**src/rtl/arm_mmio_timer_pkg.sv**
```systemverilog
// Shared constants for the memory-mapped down-counting timer: register
// byte offsets inside the 32-byte window and CTRL bit positions.
package arm_mmio_timer_pkg;

    // Size of the responder window in bytes and the address bit where it starts
    localparam int unsigned WINDOW_BYTES = 32;
    localparam int unsigned WINDOW_LSB   = $clog2(WINDOW_BYTES);

    // Register byte offsets (bits [1:0] of the bus address are ignored)
    localparam logic [4:0] CTRL_OFF     = 5'h00;
    localparam logic [4:0] LOAD_OFF     = 5'h04;
    localparam logic [4:0] COUNT_OFF    = 5'h08;
    localparam logic [4:0] STATUS_OFF   = 5'h0C;
    localparam logic [4:0] PRESCALE_OFF = 5'h10;

    // CTRL register bit positions
    localparam int unsigned CTRL_EN_BIT     = 0;
    localparam int unsigned CTRL_AUTO_BIT   = 1;
    localparam int unsigned CTRL_IRQ_EN_BIT = 2;

    // STATUS register bit positions
    localparam int unsigned STATUS_EXPIRED_BIT = 0;

    // Prescaler counter width
    localparam int unsigned PRESCALE_W = 16;

endpackage

```
**src/rtl/arm_timer_prescaler.sv**
```systemverilog
// Prescaler for the MMIO timer: counts enabled cycles and emits a one-cycle
// tick every PRESCALE+1 enabled cycles. A clear restarts the phase at 0.
module arm_timer_prescaler
    import arm_mmio_timer_pkg::*;
(
    input  logic                  clk_i,
    input  logic                  rst_n_i,
    input  logic                  enable_i,
    input  logic                  clear_i,
    input  logic [PRESCALE_W-1:0] prescale_i,
    output logic                  tick_o
);

    logic [PRESCALE_W-1:0] pcnt_q;
    logic [PRESCALE_W-1:0] pcnt_d;

    // Tick fires in the cycle where the phase counter reaches the prescale value
    assign tick_o = enable_i && (pcnt_q == prescale_i);

    // Next phase: clear wins, otherwise wrap on tick or advance while enabled
    always_comb begin
        pcnt_d = pcnt_q;
        if (clear_i) begin
            pcnt_d = {PRESCALE_W{1'b0}};
        end else if (enable_i) begin
            if (tick_o) begin
                pcnt_d = {PRESCALE_W{1'b0}};
            end else begin
                pcnt_d = pcnt_q + {{(PRESCALE_W-1){1'b0}}, 1'b1};
            end
        end else begin
            pcnt_d = pcnt_q;
        end
    end

    // Phase counter register
    always_ff @(posedge clk_i or negedge rst_n_i) begin
        if (!rst_n_i) begin
            pcnt_q <= {PRESCALE_W{1'b0}};
        end else begin
            pcnt_q <= pcnt_d;
        end
    end

endmodule

```
**src/rtl/arm_mmio_timer.sv**
```systemverilog
// Memory-mapped down-counting timer responding on the CPU's single-master
// bus. Combinational reads, writes commit on the rising edge, level IRQ on
// expiry gated by IRQ_EN.
module arm_mmio_timer
    import arm_mmio_timer_pkg::*;
#(
    parameter int unsigned          BusWidth = 32,
    parameter logic [BusWidth-1:0]  BaseAddr = 32'hFFFF_0000
) (
    input  logic                i_CLK,
    input  logic                i_NRESET,
    input  logic                i_MemWrite,
    input  logic [BusWidth-1:0] i_Address,
    input  logic [BusWidth-1:0] i_WriteData,
    output logic [BusWidth-1:0] o_ReadData,
    output logic                o_Select,
    output logic                o_IRQ
);

    // Register state
    logic                  en_q,       en_d;
    logic                  auto_q,     auto_d;
    logic                  irq_en_q,   irq_en_d;
    logic [BusWidth-1:0]   load_q,     load_d;
    logic [BusWidth-1:0]   count_q,    count_d;
    logic                  expired_q,  expired_d;
    logic [PRESCALE_W-1:0] prescale_q, prescale_d;
    logic                  irq_q,      irq_d;

    // Decode and event signals
    logic                  hit_s;
    logic [4:0]            offset_s;
    logic                  wr_s;
    logic                  wr_ctrl_s;
    logic                  wr_load_s;
    logic                  wr_count_s;
    logic                  wr_status_s;
    logic                  wr_prescale_s;
    logic                  tick_s;
    logic                  zero_s;
    logic                  expire_s;
    logic [BusWidth-1:0]   rdata_s;
    logic                  unused_addr_s;

    // Byte-lane bits of the address carry no meaning for word registers
    assign unused_addr_s = ^i_Address[1:0];

    assign hit_s    = (i_Address[BusWidth-1:WINDOW_LSB] == BaseAddr[BusWidth-1:WINDOW_LSB]);
    assign offset_s = {i_Address[4:2], 2'b00};
    assign o_Select = hit_s;

    assign wr_s          = i_MemWrite & hit_s;
    assign wr_ctrl_s     = wr_s && (offset_s == CTRL_OFF);
    assign wr_load_s     = wr_s && (offset_s == LOAD_OFF);
    assign wr_count_s    = wr_s && (offset_s == COUNT_OFF);
    assign wr_status_s   = wr_s && (offset_s == STATUS_OFF);
    assign wr_prescale_s = wr_s && (offset_s == PRESCALE_OFF);

    // Any CTRL or PRESCALE write restarts the prescaler phase
    arm_timer_prescaler u_prescaler (
        .clk_i      (i_CLK),
        .rst_n_i    (i_NRESET),
        .enable_i   (en_q),
        .clear_i    (wr_ctrl_s | wr_prescale_s),
        .prescale_i (prescale_q),
        .tick_o     (tick_s)
    );

    assign zero_s   = (count_q == {BusWidth{1'b0}});
    assign expire_s = tick_s & zero_s;

    // Next-state for all registers; bus writes take priority over tick effects,
    // except that an expiry set beats a same-cycle write-1-clear of EXPIRED
    always_comb begin
        en_d       = en_q;
        auto_d     = auto_q;
        irq_en_d   = irq_en_q;
        load_d     = load_q;
        count_d    = count_q;
        expired_d  = expired_q;
        prescale_d = prescale_q;

        if (wr_ctrl_s) begin
            en_d     = i_WriteData[CTRL_EN_BIT];
            auto_d   = i_WriteData[CTRL_AUTO_BIT];
            irq_en_d = i_WriteData[CTRL_IRQ_EN_BIT];
        end else if (expire_s && !auto_q) begin
            en_d = 1'b0;
        end else begin
            en_d = en_q;
        end

        if (wr_load_s) begin
            load_d = i_WriteData;
        end else begin
            load_d = load_q;
        end

        if (wr_prescale_s) begin
            prescale_d = i_WriteData[PRESCALE_W-1:0];
        end else begin
            prescale_d = prescale_q;
        end

        if (wr_count_s) begin
            count_d = i_WriteData;
        end else if (tick_s) begin
            if (!zero_s) begin
                count_d = count_q - {{(BusWidth-1){1'b0}}, 1'b1};
            end else if (auto_q) begin
                count_d = load_q;
            end else begin
                count_d = count_q;
            end
        end else begin
            count_d = count_q;
        end

        if (expire_s) begin
            expired_d = 1'b1;
        end else if (wr_status_s && i_WriteData[STATUS_EXPIRED_BIT]) begin
            expired_d = 1'b0;
        end else begin
            expired_d = expired_q;
        end
    end

    // Interrupt is registered from next-state so it tracks EXPIRED & IRQ_EN exactly
    assign irq_d = expired_d & irq_en_d;

    // Register file, cleared asynchronously by reset
    always_ff @(posedge i_CLK or negedge i_NRESET) begin
        if (!i_NRESET) begin
            en_q       <= 1'b0;
            auto_q     <= 1'b0;
            irq_en_q   <= 1'b0;
            load_q     <= {BusWidth{1'b0}};
            count_q    <= {BusWidth{1'b0}};
            expired_q  <= 1'b0;
            prescale_q <= {PRESCALE_W{1'b0}};
            irq_q      <= 1'b0;
        end else begin
            en_q       <= en_d;
            auto_q     <= auto_d;
            irq_en_q   <= irq_en_d;
            load_q     <= load_d;
            count_q    <= count_d;
            expired_q  <= expired_d;
            prescale_q <= prescale_d;
            irq_q      <= irq_d;
        end
    end

    // Combinational read mux; unmapped offsets and misses return zero
    always_comb begin
        rdata_s = {BusWidth{1'b0}};
        if (hit_s) begin
            case (offset_s)
                CTRL_OFF: begin
                    rdata_s[CTRL_EN_BIT]     = en_q;
                    rdata_s[CTRL_AUTO_BIT]   = auto_q;
                    rdata_s[CTRL_IRQ_EN_BIT] = irq_en_q;
                end
                LOAD_OFF:     rdata_s = load_q;
                COUNT_OFF:    rdata_s = count_q;
                STATUS_OFF:   rdata_s[STATUS_EXPIRED_BIT] = expired_q;
                PRESCALE_OFF: rdata_s[PRESCALE_W-1:0] = prescale_q;
                default:      rdata_s = {BusWidth{1'b0}};
            endcase
        end else begin
            rdata_s = {BusWidth{1'b0}};
        end
    end

    assign o_ReadData = rdata_s;
    assign o_IRQ      = irq_q;

endmodule

```
**config.mk**
```make
export PLATFORM = ihp-sg13g2
export DESIGN_NAME = arm_mmio_timer
export DESIGN_NICKNAME = d
export VERILOG_FILES = /design/src/rtl/arm_mmio_timer_pkg.sv /design/src/rtl/arm_timer_prescaler.sv /design/src/rtl/arm_mmio_timer.sv
export SDC_FILE = /design/constraint.sdc
export NUM_CORES = 1
export LEC_CHECK = 0
export BUFFER_PORTS_ARGS = -buffer_cell sg13g2_buf_4
export CORE_MARGIN = 20
export CORE_UTILIZATION = 63
export DETAILED_ROUTE_END_ITERATION = 8
export PLACE_DENSITY_LB_ADDON = 0.15
export SLEW_MARGIN = 10
export SYNTH_ARGS = -nofsm -noshare
export SYNTH_HDL_FRONTEND = slang
export SYNTH_SLANG_ARGS = --single-unit
```
**constraint.sdc**
```tcl
create_clock -name i_CLK -period 3.8 [get_ports i_CLK]
set_clock_uncertainty 0.05 [all_clocks]
set_input_delay 0.19 -clock i_CLK [delete_from_list [all_inputs] [get_ports i_CLK]]
set_output_delay 0.19 -clock i_CLK [all_outputs]
set_load 0.03 [all_outputs]
```
==> results.cfg, run 1 <==
[cells_and_area]
seq_area_um2 = 4950
multi_input_area_um2 = 5770
nNetsFinal = 987
final_cells = 929
final.fill_count = 765
diodes = 0
drive_gt1_frac = 0.136
areaGrowthSynthToFinish_pct = 16.9

[sta]
finalHoldViolations = 0
period_share = 0.658
fin_crit_ns = 2.50
slew_headroom = 0.753
finalSetupViolCount = 0
hold_slack_ns = 0.0215
tns_ns = 0
tightest_slew_ns = 0.619
slew_violations = 0
rsz0062_at_grt = no
max_freq_ghz = 0.400
fanout_violations = 1

[floorplanning]
n_tap_cell = 0
die_area_um2 = 31200
die_x_um = 177
io_pins = 101
fp.coreArea_um2 = 18000
rows = 35
die_h_um = 177
start_util = 0.652

[grt]
grt_pass1_vias = 6356
grt_start_max_net_pins = 17
gr-usage-all-layers = 0.117
gr-total-overflow = 0
antenna_found_initial = 0
grt_pass1_wl_mm = 42.6

[place]
hpwl_mm = 21.1
portBuffers = 98
place_congestion = 0.584
dp_cells = 877

[detailed_routing]
antenna_left = 0
drt_wl_total_mm = 27.0
drtIter0Drc = 440
wl_per_cell_um = 29.1
first_pass_iters = 4
drcViolationCount = 0
via_per_inst = 6.84
routed-via-count = 6355

[power_and_ir_drop]
combPwrFrac = 0.049
p_int_mw = 1.79
power.total_mw = 2.11
power.share.sequential = 0.665
ir_worst_vdd_mv = 3.63
p_clk_frac = 0.286
power.leakage_nw = 365
power.density_nw_per_um2 = 154
p_switching_mw = 0.326
netSwitchingFraction = 0.154

[synthesis]
synth_common_cells = dfrbpq_1 (101), nor2_1 (72), nand2_1 (62)
synth_cell_types = 33
ys_warn_count = 1
ys.flop_type = dfrbpq_1
synth_top_area_cell = dfrbpq_1
synthCells = 789
synthTopCellsByArea = dfrbpq_1 (42%), mux2_1 (6.2%), a22oi_1 (5.4%)
synth_nets = 856
avgSynthCellArea_um2 = 14.9
synth_most_common_cell = dfrbpq_1
yosys_register_bits = 101
synth_top_area_frac = 0.421
synth_area_um2 = 11800
synth_seq_area_share = 0.421

[clock_network]
cts_tree = built
numCtsBuffers = 17
cts_buffer_depth = 2
cts_htree_levels = 4
post_cts_resized = 0
clk_latency_ns = 0.34
cts-root-buf = buf_4
numClockSinks = 101
clk_pin_slew_ns = 0.04

[min_path]
hold_path.class = primary input to register

[setup_path]
path_class = register to register
cp_max_fo = 8
worstPathArrival_ns = 2.66
start_kind = register
worstSetupEndpointType = register
required_ns = 3.96

[run]
drv_cap = 0

[status]
violations = max-fanout violations
status = complete, but fails checks
==> cell usage in the layout, fill, tap and decap left out, drive strengths merged <==
cell type    count
nand2           62
or2             12
nand2b          18
and3             4
dfrbpq         101
a22oi           59
nor2b            4
o21ai           55
mux2            40
a21oi           56
dlygate4sd3     24
nand3           44
inv             63
and4             8
nor2            72
nor3            23
xnor2           16
and2            15
nor4            20
or4              8
or3              7
buf            181
a221oi           6
xor2             4
nand4           19
nand3b           2
a21o             6
==> cells by family (layout without fill, tap and decap cells) <==
kind of cell | after synthesis | in the layout | synth area share
buffers and inverters | 128 | 268 | 0.0884
and+or+nand+nor | 318 | 318 | 0.249
xor gates and xnor gates | 20 | 20 | 0.0247
DFF | 101 | 101 | 0.421
AOI/OAI and AO/OA | 182 | 182 | 0.155
muxes | 40 | 40 | 0.0617
==> area by class of cell <==
class                           instances  share of cell area
Multi-Input combinational cell        560               0.420
Clock inverter                         11             0.00436
Sequential cell                       101               0.360
Timing Repair Buffer                  188               0.167
Inverter                               52              0.0207
Clock buffer                           17              0.0285
==> flip-flops by register name (all words and copies together), names as in the netlist <==
register and cells:
count_q 32, load_q 32, prescale_q 16, u_prescaler.pcnt_q 16, auto_q 1, en_q 1
expired_q 1, irq_en_q 1, o_IRQ 1
==> critical path, stage by stage (launching register included) <==
cell and delay (ns):
dfrbpq_1 0.24, nor4_2 0.27, nand4_1 0.45, nor3_1 0.52, buf_1 0.33, buf_1 0.23, a21oi_1 0.12, a21oi_1 0.10
a22oi_1 0.07
==> power by group through the flow <==
stage | logic [mW] | registers, mW | clock network [mW]
after floorplan | 0.0233 | 1.42 | 0
after CTS | 0.103 | 1.40 | 0.608
final | 0.104 | 1.40 | 0.605
after detailed placement | 0.0876 | 1.42 | 0
after global routing | 0.112 | 1.40 | 0.646
after global placement | 0.0854 | 1.42 | 0
==> through the flow <==
step | util | area, um^2 | setup WS [ns]
after global placement | 0.715 | 12900 | 1.34
after floorplan | - | 11800 | 2.24
after CTS | 0.761 | 13700 | 1.37
final | 0.762 | 13700 | 1.30
after global routing | 0.762 | 13700 | 1.11
after detailed placement | 0.715 | 12900 | 1.21
==> final timing paths <==
path,startpoint,end,slack (ns),depth (start not counted)
worst min register to register,load_q[18]$_DFFE_PN0P_,load_q[18]$_DFFE_PN0P_,0.25,2
max in group asynchronous,i_NRESET,prescale_q[11]$_DFFE_PN0P_,2.27,6
worst min-delay path,i_WriteData[5],prescale_q[5]$_DFFE_PN0P_,0.02,3
min in group asynchronous,i_NRESET,count_q[18]$_DFFE_PN0P_,0.37,2
worst max register to register,count_q[18]$_DFFE_PN0P_,count_q[5]$_DFFE_PN0P_,1.30,8
worst max-delay path,count_q[18]$_DFFE_PN0P_,count_q[5]$_DFFE_PN0P_,1.30,8
==> metal layers <==
layer | track usage | wire (um) | vias to the layer above
Metal5 | 0 | 101 | -
Metal4 | 0.00249 | 1200 | 14
Metal3 | 0.187 | 12500 | 243
Metal2 | 0.293 | 13300 | 2984
Metal1 | - | - | 3114
==> what timing repair did <==
| item | in CTS | in global routing |
|---|---|---|
| setup buffers | 0 | 0 |
| endpoints found under the hold margin | 42 | 1 |
| hold buffers | 23 | 1 |
No activity file was read; power rests on OpenSTA's default activity.
==> run 2, diff against run 1 <==
- CORE_UTILIZATION: 63 -> 59
- clock period: 3.8 -> 2.55 ns (I/O delays scaled with it)
==> run 2 against run 1 <==
Effect of this change: the run still ends with max-fanout violations unresolved; non-clock buffer count grew 13; largest power group unchanged; die area grew 5.2%; clock-buffer cell count is the same; via count grew 0.24%; power grew 75%; critical endpoint is now count_q[6]$_DFFE_PN0P_; global-route usage shrank 0.55 points; worst setup slack lost 0.77 ns.
==> results.cfg, run 2 (synthesis results as in run 1) <==
[status]
status = complete, but fails checks
violations = max-fanout violations

[sta]
rsz0062_at_grt = no
slew_violations = 0
finalSetupViolCount = 0
tns_ns = 0
slew_headroom = 0.853
finalHoldViolations = 0
max_freq_ghz = 0.495
tightest_slew_ns = 0.369
fanout_violations = 1
period_share = 0.792
fin_crit_ns = 2.02

[floorplanning]
n_tap_cell = 0
die_area_um2 = 32800
io_pins = 101
rows = 36
die_h_um = 181
fp.coreArea_um2 = 19100
start_util = 0.614
die_x_um = 181

[min_path]
hold-path-cell-count = 3
hold_path.class = primary input to register
min_from = i_WriteData[15]
min_to = load_q[15]$_DFFE_PN0P_

[grt]
grt_start_max_net_pins = 17
gr-usage-all-layers = 0.112
grt_pass1_vias = 6379
gr-total-overflow = 0
grt_pass1_wl_mm = 42.9
antenna_found_initial = 0

[clock_network]
numCtsBuffers = 17
clk_latency_ns = 0.30
cts_buffer_depth = 2
numClockSinks = 101
cts_tree = built
cts_htree_levels = 4
post_cts_resized = 0
cts-root-buf = buf_8
clk_pin_slew_ns = 0.03

[power_and_ir_drop]
p_clk_frac = 0.389
power.density_nw_per_um2 = 259
power.share.sequential = 0.568
power.total_mw = 3.69
power.leakage_nw = 413
p_int_mw = 3.13
combPwrFrac = 0.043
ir_worst_vdd_mv = 4.42
netSwitchingFraction = 0.151
p_switching_mw = 0.555

[setup_path]
worstRegToRegCells = 8
worstPathArrival_ns = 2.15
critPathSlowestCell = nand4_1
r2r-start = count_q[18]$_DFFE_PN0P_
max_stage_delay_ns = 0.35
reg2reg_to = count_q[6]$_DFFE_PN0P_
start_kind = register
cp-startpoint = count_q[18]$_DFFE_PN0P_
required_ns = 2.69
worstSetupEndpointType = register
cp_common_cell = buf_1
crit_chain = nor4_2 -> nand4_1 -> nor3_1 -> buf_1 -> buf_1 -> a221oi_1 -> mux2_1 -> a21o_1
rrSetupSlack_ns = 0.53
cp_max_fo = 8
path_class = register to register

[cells_and_area]
final_common_cell = dfrbpq_1
mostFrequentLayoutCells = dfrbpq_1 (101), buf_4 (98), buf_1 (74), nor2_1 (72)
reg_top3 = count_q: 32 flops, load_q: 32 flops
diodes = 0
nNetsFinal = 1000
drive_gt1_frac = 0.137
areaGrowthSynthToFinish_pct = 21.0
final.fill_count = 833

[run]
drv_cap = 0

[detailed_routing]
drcViolationCount = 0
antenna_left = 0
first_pass_iters = 5
routed-via-count = 6370
drtIter0Drc = 359
drt_wl_total_mm = 27.7
wl_per_cell_um = 29.4
via_per_inst = 6.76

[place]
hpwl_mm = 21.8
place_congestion = 0.591
portBuffers = 98
-- run 2: per-layer routing --
| layer | up-vias | GRT usage | part of all wire | routed length, um |
|---|---|---|---|---|
| Metal5 | - | 0 | 0.0011 | 31 |
| Metal4 | 2 | 0.00136 | 0.051 | 1400 |
| Metal2 | 2947 | 0.271 | 0.49 | 13400 |
| Metal1 | 3153 | - | - | - |
| Metal3 | 268 | 0.185 | 0.46 | 12800 |
-- run 2: layout make-up --
cell class / instances / area, um^2 / area share
clock buffer: 17 / 749 / 0.0527
timing repair buffer: 201 / 2410 / 0.170
clock inverter: 11 / 59.9 / 0.00421
multi-input combinational: 560 / 5770 / 0.406
inverter: 52 / 285 / 0.0200
sequential: 101 / 4950 / 0.348
-- run 2: power by group through the flow --
stage / clock network, mW / registers, mW / logic [mW]
5_1_grt: 1.51 / 2.09 / 0.169
3_5_place_dp: 0 / 2.12 / 0.131
6_report: 1.43 / 2.10 / 0.158
4_1_cts: 1.45 / 2.10 / 0.155
2_1_floorplan: 0 / 2.12 / 0.0347
3_3_place_gp: 0 / 2.12 / 0.129
-- run 2: worst max path at each step --
stage	to	slack [ns]	depth (start not counted)
2_1_floorplan	count_q[14]$_DFFE_PN0P_	0.99	12
3_3_place_gp	prescale_q[13]$_DFFE_PN0P_	0.59	12
3_5_place_dp	count_q[21]$_DFFE_PN0P_	0.52	12
4_1_cts	count_q[6]$_DFFE_PN0P_	0.59	8
5_1_grt	count_q[6]$_DFFE_PN0P_	0.34	8
6_report	count_q[6]$_DFFE_PN0P_	0.53	8
-- run 2: what timing repair did --
action,in CTS,in global routing
hold buffers,24,2
setup buffers,0,0
endpoints found under the hold margin,57,2
-- run 2: worst max-delay path: cells and delay by family (launching register included) --
family	cells	cell delay, ns
and+or+nand+nor	3	0.80
AOI/OAI and AO/OA	2	0.25
buffers and inverters	2	0.43
muxes	1	0.14
DFF	1	0.23
-- run 2: per-stage QoR --
step	worst slack (ns)	area (um^2)	cells	util	hold WS, ns
floorplan	0.993	11800	789	-	0.173
global placement	0.592	13000	888	0.679	0.235
detailed placement	0.522	13000	888	0.679	0.243
CTS	0.585	14200	940	0.741	0.00399
global route	0.341	14200	942	0.743	0.00450
finish	0.532	14200	942	0.743	0.0247
==> run 3, diff against run 2 <==
- CORE_UTILIZATION: 59 -> 53
- clock period: 2.55 -> 1.7 ns (I/O delays scaled with it)
==> run 3 against run 2 <==
Effect of this change: worst setup slack lost 0.44 ns; clock power grew 50%; first-iteration DRC count grew 28%; clock-buffer cell count stayed put; worst hold slack improved by 0.033 ns; the run still ends with max-fanout violations unresolved; final cell count up 7.7%; non-clock buffer count up 73; critical endpoint unchanged; sequential share of layout area down 1.7 points; fmax up 25%.
==> results.cfg, run 3 (synthesis results as in run 1) <==
[place]
portBuffers = 98
dp_cells = 937
hpwl_mm = 23.0
place_congestion = 0.606

[grt]
gr-usage-all-layers = 0.108
gr-total-overflow = 0
grt_pass1_wl_mm = 45.2
use_metal2 = 0.262
grt_pass1_vias = 6716
antenna_found_initial = 0
metal3_usage = 0.177
grt_use_metal4 = 0.00273
grt_start_max_net_pins = 17
busiest_layer = Metal2

[detailed_routing]
first_pass_iters = 5
antenna_left = 0
via_per_inst = 6.48
routed-via-count = 6582
drt_wl_total_mm = 28.9
drtIter0Drc = 460
drcViolationCount = 0
wl_per_cell_um = 28.5

[min_path]
hold_path.class = primary input to register
hold-path-cell-count = 4
min_to = expired_q$_DFF_PN0_
min_from = i_MemWrite

[run]
drv_cap = 0

[sta]
rsz0062_at_grt = yes
period_share = 0.947
finalHoldViolations = 0
tightest_slew_ns = 0.282
slew_headroom = 0.888
max_freq_ghz = 0.621
slew_violations = 0
fanout_violations = 1
finalSetupViolCount = 0
fin_crit_ns = 1.61

[setup_path]
critPathSlowestCell = or4_1
path_class = register to register
start_kind = register
worstPathArrival_ns = 1.74
required_ns = 1.83
rrSetupSlack_ns = 0.09
max_stage_delay_ns = 0.31
r2r-start = u_prescaler.pcnt_q[2]$_DFFE_PN0P_
cp_max_fo = 6
worstRegToRegCells = 6
worstSetupEndpointType = register
reg2reg_to = count_q[6]$_DFFE_PN0P_
crit_chain = xnor2_1 -> nand4_1 -> or4_1 -> nor3_1 -> mux2_1 -> a21o_1

[clock_network]
numClockSinks = 101
cts_tree = built
clk_latency_ns = 0.30
clk_pin_slew_ns = 0.03
cts_buffer_depth = 2
numCtsBuffers = 17
cts_htree_levels = 4
cts-root-buf = buf_8

[floorplanning]
die_x_um = 189
start_util = 0.552
rows = 38
die_h_um = 189
n_tap_cell = 0
io_pins = 101
fp.coreArea_um2 = 21300
die_area_um2 = 35700

[power_and_ir_drop]
power.density_nw_per_um2 = 371
ir_worst_vdd_mv = 20.7
power.leakage_nw = 503

[cells_and_area]
nNetsFinal = 1073
diodes = 0
final_cells = 1015
areaGrowthSynthToFinish_pct = 27.3
multi_input_area_um2 = 5790
drive_gt1_frac = 0.154
finish.utilization = 0.702
reg_top3 = count_q: 32 flops, load_q: 32 flops
final.fill_count = 1018
final_common_cell = buf_1
seq_area_um2 = 4950
mostFrequentLayoutCells = buf_1 (120), buf_4 (104), dfrbpq_1 (98), nor2_1 (72)

[status]
status = complete, but fails checks
violations = max-fanout violations
-- run 3: cell types whose count changed in the layout (fill, tap and decap cells not counted), sizes merged --
cell         change
buf             +67
dlygate4sd3      +6
-- run 3: power by group --
| part | switching [mW] | internal, mW | total [mW] |
|---|---|---|---|
| registers | 0.0000000683 | 3.15 | 3.15 |
| clock network | 0.723 | 1.43 | 2.15 |
| logic | 0.114 | 0.136 | 0.250 |
| total | 0.837 | 4.71 | 5.55 |
-- run 3: layer usage --
metal,vias to the layer above,share of wire,wire [um]
Metal4,0,0.043,1230
Metal3,217,0.46,13200
Metal2,3068,0.50,14400
Metal1,3297,-,-
Metal5,-,0,0
-- run 3: stage by stage --
stage          area, um^2  TNS [ns]  hold slack [ns]  power [mW]  worst slack [ns]
2_1_floorplan       11800         0            0.131        3.23             0.143
3_3_place_gp        13500         0            0.207        3.37            0.0883
3_5_place_dp        13500         0            0.211        3.38            0.0261
4_1_cts             14800         0           0.0445        5.57            0.0311
5_1_grt             15000   -0.0625           0.0602        5.67           -0.0169
6_report            15000         0           0.0580        5.55            0.0895
-- run 3: final cells by class --
class	count	share of cell area
Timing Repair Buffer	274	0.209
Clock inverter	11	0.00400
Inverter	52	0.0190
Sequential cell	101	0.331
Clock buffer	17	0.0501
Multi-Input combinational cell	560	0.387
-- run 3: worst max path at each step --
| stage | from | endpoint | slack [ns] | cells past startpoint |
|---|---|---|---|---|
| finish | u_prescaler.pcnt_q[2]$_DFFE_PN0P_ | count_q[6]$_DFFE_PN0P_ | 0.09 | 6 |
| CTS | count_q[15]$_DFFE_PN0P_ | count_q[27]$_DFFE_PN0P_ | 0.03 | 7 |
| detailed placement | count_q[15]$_DFFE_PN0P_ | count_q[27]$_DFFE_PN0P_ | 0.03 | 7 |
| floorplan | count_q[27]$_DFFE_PN0P_ | count_q[14]$_DFFE_PN0P_ | 0.14 | 12 |
| global route | prescale_q[12]$_DFFE_PN0P_ | u_prescaler.pcnt_q[10]$_DFFE_PN0P_ | -0.02 | 10 |
| global placement | i_Address[8] | load_q[27]$_DFFE_PN0P_ | 0.09 | 10 |
-- run 3: timing repair --
action	4_1_cts	5_1_grt
endpoints found under the hold margin	79	0
hold buffers	32	0
endpoints found under the setup margin	0	34
gates resized for setup	0	9
setup buffers	0	18
-- run 3: critical path, delay by kind of cell, from the launching register on --
kind | cells | cell delay (ns)
AO/OA/AOI/OAI | 1 | 0.11
XOR/XNOR | 1 | 0.18
flip-flops | 1 | 0.24
multiplexers | 1 | 0.21
AND/OR/NAND/NOR | 3 | 0.70
